==> src/rtl/data_writer.sv <==
// rtl/data_writer.sv - burst writer: streams a counted burst of words into an internal memory with an independent read port
//
// Purpose:
//   An IDLE/RUN/DONE FSM accepts a start request with a burst length.
//   In RUN it takes words over a valid/ready handshake and writes them to
//   consecutive addresses starting at 0. A separate registered read port
//   (1-cycle latency, read-first on collision) gives access to the memory.
//
// Optional feature:
//   DATA_WRITER_ABORT_EN - adds abort_i, which ends a burst early from RUN
//                          straight back to IDLE without entering DONE.
//
// Ports:
//   clk         in   clock, rising edge
//   rst         in   asynchronous active-high reset
//   abort_i     in   burst abort (only with DATA_WRITER_ABORT_EN)
//   start_i     in   burst request, sampled in IDLE
//   cnt_val_i   in   burst length in words, sampled with start_i
//   s_valid_i   in   input word valid
//   s_data_i    in   input word
//   s_ready_o   out  block accepts a word this cycle (RUN)
//   rd_en_i     in   read enable
//   rd_addr_i   in   read address
//   rd_data_o   out  registered read data
//   idle_o      out  FSM in IDLE
//   run_o       out  FSM in RUN
//   done_o      out  FSM in DONE (one cycle)
//   wr_cnt_o    out  words written in the current/last burst

module data_writer #(
    parameter int DWIDTH   = 32,
    parameter int AWIDTH   = 7,
    parameter int MEM_SIZE = 100
) (
    input  logic              clk,
    input  logic              rst,
`ifdef DATA_WRITER_ABORT_EN
    input  logic              abort_i,
`endif
    input  logic              start_i,
    input  logic [AWIDTH-1:0] cnt_val_i,
    input  logic              s_valid_i,
    input  logic [DWIDTH-1:0] s_data_i,
    output logic              s_ready_o,
    input  logic              rd_en_i,
    input  logic [AWIDTH-1:0] rd_addr_i,
    output logic [DWIDTH-1:0] rd_data_o,
    output logic              idle_o,
    output logic              run_o,
    output logic              done_o,
    output logic [AWIDTH-1:0] wr_cnt_o
);

    localparam logic [31:0] MEM_SIZE_U = 32'(MEM_SIZE);

    typedef enum logic [1:0] {
        S_IDLE = 2'd0,
        S_RUN  = 2'd1,
        S_DONE = 2'd2
    } state_t;

    state_t              state_q, state_d;
    logic [AWIDTH-1:0]   len_q, len_d;
    logic [AWIDTH-1:0]   wr_cnt_q, wr_cnt_d;
    logic [DWIDTH-1:0]   rd_data_q;
    logic                wr_en;
    logic                abort_w;
    logic                wr_in_range;
    logic                rd_in_range;
    logic [AWIDTH-1:0]   len_clamped;

    logic [DWIDTH-1:0]   mem [MEM_SIZE];

`ifdef DATA_WRITER_ABORT_EN
    assign abort_w = abort_i && (state_q == S_RUN);
`else
    assign abort_w = 1'b0;
`endif

    // Burst length is clamped to the memory depth so the write pointer
    // can never run past the last word.
    assign len_clamped = (32'(cnt_val_i) > MEM_SIZE_U) ? AWIDTH'(MEM_SIZE_U) : cnt_val_i;

    assign wr_in_range = (32'(wr_cnt_q) < MEM_SIZE_U);
    assign rd_in_range = (32'(rd_addr_i) < MEM_SIZE_U);

    // State register and burst bookkeeping.
    always_ff @(posedge clk or posedge rst) begin
        if (rst) begin
            state_q  <= S_IDLE;
            len_q    <= '0;
            wr_cnt_q <= '0;
        end else begin
            state_q  <= state_d;
            len_q    <= len_d;
            wr_cnt_q <= wr_cnt_d;
        end
    end

    // Next-state logic.
    always_comb begin
        state_d  = state_q;
        len_d    = len_q;
        wr_cnt_d = wr_cnt_q;
        wr_en    = 1'b0;
        case (state_q)
            S_IDLE: begin
                if (start_i && (cnt_val_i != '0)) begin
                    len_d    = len_clamped;
                    wr_cnt_d = '0;
                    state_d  = S_RUN;
                end
            end
            S_RUN: begin
                if (abort_w) begin
                    // Abort wins over a same-cycle handshake: no write.
                    state_d = S_IDLE;
                end else if (s_valid_i) begin
                    wr_en    = wr_in_range;
                    wr_cnt_d = wr_cnt_q + 1'b1;
                    if (wr_cnt_q == (len_q - 1'b1)) begin
                        state_d = S_DONE;
                    end
                end
            end
            S_DONE: begin
                state_d = S_IDLE;
            end
            default: begin
                state_d = S_IDLE;
            end
        endcase
    end

    // Memory write port; contents intentionally survive reset.
    always_ff @(posedge clk) begin
        if (wr_en) begin
            mem[wr_cnt_q] <= s_data_i;
        end
    end

    // Read port. Non-blocking update on both ports gives read-first
    // behaviour when the addresses collide.
    always_ff @(posedge clk or posedge rst) begin
        if (rst) begin
            rd_data_q <= '0;
        end else if (rd_en_i) begin
            rd_data_q <= rd_in_range ? mem[rd_addr_i] : '0;
        end
    end

    assign idle_o    = (state_q == S_IDLE);
    assign run_o     = (state_q == S_RUN);
    assign done_o    = (state_q == S_DONE);
    assign s_ready_o = (state_q == S_RUN);
    assign wr_cnt_o  = wr_cnt_q;
    assign rd_data_o = rd_data_q;

endmodule

==> config.mk <==
export PLATFORM = ihp-sg13g2
export DESIGN_NAME = data_writer
export DESIGN_NICKNAME = d
export VERILOG_FILES = /design/src/rtl/data_writer.sv
export SDC_FILE = /design/constraint.sdc
export NUM_CORES = 2
export LEC_CHECK = 0
export ABC_CLOCK_PERIOD_IN_PS = 4450
export BUFFER_PORTS_ARGS = -buffer_cell sg13g2_buf_2
export CORE_MARGIN = 22
export CORE_UTILIZATION = 45
export DETAILED_ROUTE_END_ITERATION = 10
export GPL_ROUTABILITY_DRIVEN = 0
export GPL_TIMING_DRIVEN = 0
export PLACE_DENSITY_LB_ADDON = 0.3
export SETUP_SLACK_MARGIN = 0.1
export SKIP_LAST_GASP = 1
export SLEW_MARGIN = 20
export SYNTH_ARGS = -nofsm -noshare
export SYNTH_HDL_FRONTEND = slang
export SYNTH_SLANG_ARGS = --single-unit
==> constraint.sdc <==
create_clock -name clk -period 4.45 [get_ports clk]
set_clock_uncertainty 0.1 [all_clocks]
set_input_delay 0.2225 -clock clk [delete_from_list [all_inputs] [get_ports clk]]
set_output_delay 0.2225 -clock clk [all_outputs]
set_load 0.01 [all_outputs]
Yosys cells after proc, flatten, opt, wreduce, memory -nomap -nowiden. Memories as Yosys holds them, arrays and structs flattened. Cells that the tools add are included.

Mux-type cells: 13. Add/subtract/negate cells: 2. Reduce and logical (&&, ||, !) cells: 7. Equal/unequal tests: 6. Magnitude comparators: 3.

Operator list (number): $mux W32 (1); $mux W7 (3); $lt A7 B7 Y1 const B (2); $pmux W7 S2 (1); $add A7 B1 Y7 const B (1); $eq A7 B7 Y1 (1); $gt A7 B7 Y1 const B (1); $reduce_bool A7 Y1 (1); $sub A7 B1 Y7 const B (1); $mux W2 (3); $reduce_and A3 Y1 (2); $mux W1 (4); $ne A2 B1 Y1 const B (2); $pmux W2 S2 (1); $eq A2 B1 Y1 const B (1); $eq A2 B2 Y1 const B (1); $logic_not A2 Y1 (1); $ne A2 B2 Y1 const B (1); $reduce_and A2 Y1 (1); $reduce_bool A2 Y1 (1); $logic_and A1 B1 Y1 (1).

Output and inout port bits: 43. Input port bits: 51. Word-level logic and storage cells: 36. Memories kept: 1. Bits in writable memories: 3200. Register bits: 48.

Memories: mem (depth 100, bits a word 32, read ports 1, clocked after Yosys merged registers in 0, wr ports 1, line 72) `logic [DWIDTH-1:0] mem [MEM_SIZE];`.

Depth between registers and ports, before layout.
Depth in word-level cells: 5. Depth in mapped cells: 13. Depth with buffers taken out: 7.

Worst setup path before layout. No wires, ideal clock.

Path type: input -> register. Start point: input port rd_addr_i[0]. End point: register rd_data_q[26], in the netlist rd_data_o[26]. Path buffers: 4. Stages: 8. Setup slack: 2.829 ns. Data arrival time: 1.394 ns. Data required time: 4.223 ns. Setup time: 0.127 ns. Cells stage by stage: buf_8 > buf_8 > buf_4 > buf_2 > mux4_1 > mux4_1 > a221oi_1 > a22oi_1.

Word-level cells in the longest chain between the ends: 2. Elaborated cells between the ends (all ways): 3. Those cells by class: 1 x order compare; 1 x mux; 1 x memory.

Ends and longest elaborated chain: start, declared (line 46) `input logic [AWIDTH-1:0] rd_addr_i,`; $mem_v2 Z100 W32 or $lt A7 B7 Y1 (tied branches); $mux W32 * (line 148) `rd_data_q <= rd_in_range ? mem[rd_addr_i] : '0;`; end signal, assigned (line 148); end, declared (line 65) `logic [DWIDTH-1:0] rd_data_q;`.

Every way passes the cells marked *; elsewhere a longest branch is shown, timed or not. A chain may end at the register's enable or synchronous reset.

Final worst setup path.
Start point: input port rd_addr_i[1]. End point: register rd_data_q[28], in the netlist rd_data_o[28].

The elaborated chain is that of the path after synthesis.

==> results.toml <==
[logic_synthesis]
avgSynthCellArea_um2 = 28.1
yosysWarnings = 1
ys_ff_latch = 3248
synthCells = 9736
netlist_area_mm2 = 0.274
seq_area_frac_synth = 0.581
synth_cell_types = 36

[detailed_routing]
metal2_length_um = 410000
drt-wirelength-per-cell_um = 72.4
viasPerCell = 7.35
firstDrtPassIters = 7
drtAntennaViolNets = 0
routed_wl_um = 1060000
vias = 107000
drc = 0
dr_wl_metal3_um = 477000
first_iter_violations = 13800
metal4_length_um = 134000

[cells_and_area]
mostFrequentLayoutCell = "mux2_1"
final_cell_mix = "mux2_1, dfrbpq_1, tiehi"
areaGrowthSynthToFinish_pct = 20.5
finalNonFillerCells = 14600
final_core_util = 0.544
nets = 14500
drive_gt1_frac = 0.0949

[timing]
setup_violations = 17
worst_pin_slew_ns = 1.38
rsz0062_at_grt = "false"
finalHoldViolCount = 0
drv_fanout = 19
slew_headroom = 0.450
setup_tns_ns = -2.31
max_freq_mhz = 211
min_period_ns = 4.74
drv_slew = 0
finalCritPeriodShare = 1.06
fin_ws_ns = -0.288

[die]
tap_cells = 0
die_area_mm2 = 0.680
core_area_mm2 = 0.607
die_h_um = 824
rows = 206
io-pin-count = 94
start_util = 0.451
floorplan.die.width_um = 824

[power_and_ir_drop]
intPower_uw = 63200
p_leak_uw = 19.8
swShare = 0.184
p_per_area_mw_per_mm2 = 235
p_switching_uw = 14300
p_total_uw = 77400
p_seq_frac = 0.570
vdd_drop_max_mv = 9.38
pwr-share-comb = 0.091
clkPwrFrac = 0.340

[worst_hold_path]
hp-class = "input port to asynchronous set/reset pin"

[global_route]
grt_max_degree = 17
grt_use_total = 0.192
antenna_found_initial = 63
grt_pass1_wl_um = 1300000
grt_pass1_vias = 99900
grt_overflow = 0

[clocking]
cts_buffer_depth = 4
clock-sinks = 3248
clk_pin_slew_ns = 0.03
cts_tree = "built"
postCtsSetupRepairBufs = 0
cts_buffers = 475
htree_levels = 6
insertion_delay_ns = 0.53
cts-root-buf = "buf_16"

[placement]
place_inst = 13900
dp_hpwl_um = 844000
port_buffers = 53
place_ws_ns = -2.29

[flow_run]
max-cap-violations = 12

[critical_path]
critPathRequiredTime_ns = 4.72
endpoint_kind = "flop"
worstPathArrival_ns = 5.01
crit_type = "input port to flop"
critPathMaxFanout = 9
r2r_setup_slack_ns = 1.58
critPathLaunchType = "input port"

[run_status]
status = "finished, violations left"
violations = "max-capacitance violations, max-fanout violations, negative setup slack"
==> worst max-delay path, cell delays in order <==
cell and delay, ns:
buf_8 0.11, buf_4 0.17, buf_1 0.54, buf_2 0.41, buf_1 0.70, buf_4 0.39
buf_1 1.03, mux4_1 0.40, a22oi_1 0.12, nand3_1 0.09, nand4_1 0.49, o21ai_1 0.21
==> final cells by class <==
class	count	area [um^2]
Antenna cell	66	359
Buffer	1157	12800
Clock buffer	517	23500
Fill cell	30100	277000
Inverter	19	116
Multi-Input combinational cell	5311	102000
Sequential cell	3248	159000
Tie cell	3200	23200
Timing Repair Buffer	1066	9120
==> final timing paths <==
check,start,to,cells after the start
min in group clk,mem[55][29],mem[55][29],1
max in group asynchronous,rst,rd_data_o[31],5
worst max-delay path,rd_addr_i[1],rd_data_o[28],12
worst min-delay path,rst,rd_data_o[23],3
worst min register to register,mem[55][29],mem[55][29],1
worst max register to register,wr_cnt_o[5],mem[38][16],11
==> cell usage after synthesis, drive strengths merged <==
cell | n | area [um^2]
mux2 | 3315 | 60100
dfrbpq | 3248 | 159000
buf | 1157 | 12800
mux4 | 811 | 30900
nand2 | 222 | 1650
o21ai | 217 | 1970
nand2b | 171 | 1550
a22oi | 136 | 1480
nor2 | 110 | 809
a21oi | 60 | 544
nand3 | 43 | 390
a221oi | 38 | 552
and2 | 37 | 336
nand4 | 32 | 348
nor3 | 32 | 305
nor2b | 23 | 209
nor4 | 21 | 240
inv | 19 | 116
a21o | 9 | 114
and4 | 8 | 116
or3 | 6 | 76.2
or2 | 5 | 45.4
nand3b | 4 | 50.8
or4 | 3 | 43.5
xnor2 | 3 | 43.5
xor2 | 3 | 43.5
and3 | 2 | 25.4
tiehi | 1 | 7.26
==> power by group through the flow <==
stage | combinational (uW) | clock [uW] | sequential (uW)
floorplan | 4050 | 0 | 44000
global placement | 6080 | 0 | 44300
detailed placement | 6660 | 0 | 44400
CTS | 6720 | 25800 | 44100
global route | 7140 | 26800 | 44200
finish | 7010 | 26300 | 44100
==> per-stage QoR <==
step,instance area (um^2),hold slack (ns)
finish,330000,0.213
global placement,298000,0.201
detailed placement,305000,0.209
global route,330000,0.0243
floorplan,297000,0.194
CTS,330000,0.00392
==> per-layer routing <==
layer	vias to the layer above	GRT usage	part of all wire
Metal4	1043	0.0589	0.13
Metal1	45700	-	-
Metal5	-	0.0203	0.034
Metal2	53100	0.379	0.39
Metal3	7413	0.319	0.45
==> state kept, by name, summed over array words and instances (netlist names) <==
register and cells:
rd_data_o 32, wr_cnt_o 7, len_q 7, mem 3200, state_q 2
==> cell families (layout without fill, tap and decap cells) <==
logic type                after synthesis  count (layout)  share of synthesized area
AOI/OAI and AO/OA                     460             460                     0.0170
xor gates and xnor gates                6               6                   0.000318
buffers and inverters                1176            2759                     0.0472
DFF                                  3248            3248                      0.581
muxes                                4126            4126                      0.332
other                                   1            3266                  0.0000265
and+or+nand+nor                       719             719                     0.0226
==> what timing repair did <==
action	in CTS	in global routing
pin swaps	1	5
hold buffers	50	0
endpoints found under the hold margin	263	0
endpoints found under the setup margin	30	11
gates resized for setup	43	11
No activity file was read; power rests on OpenSTA's default activity.
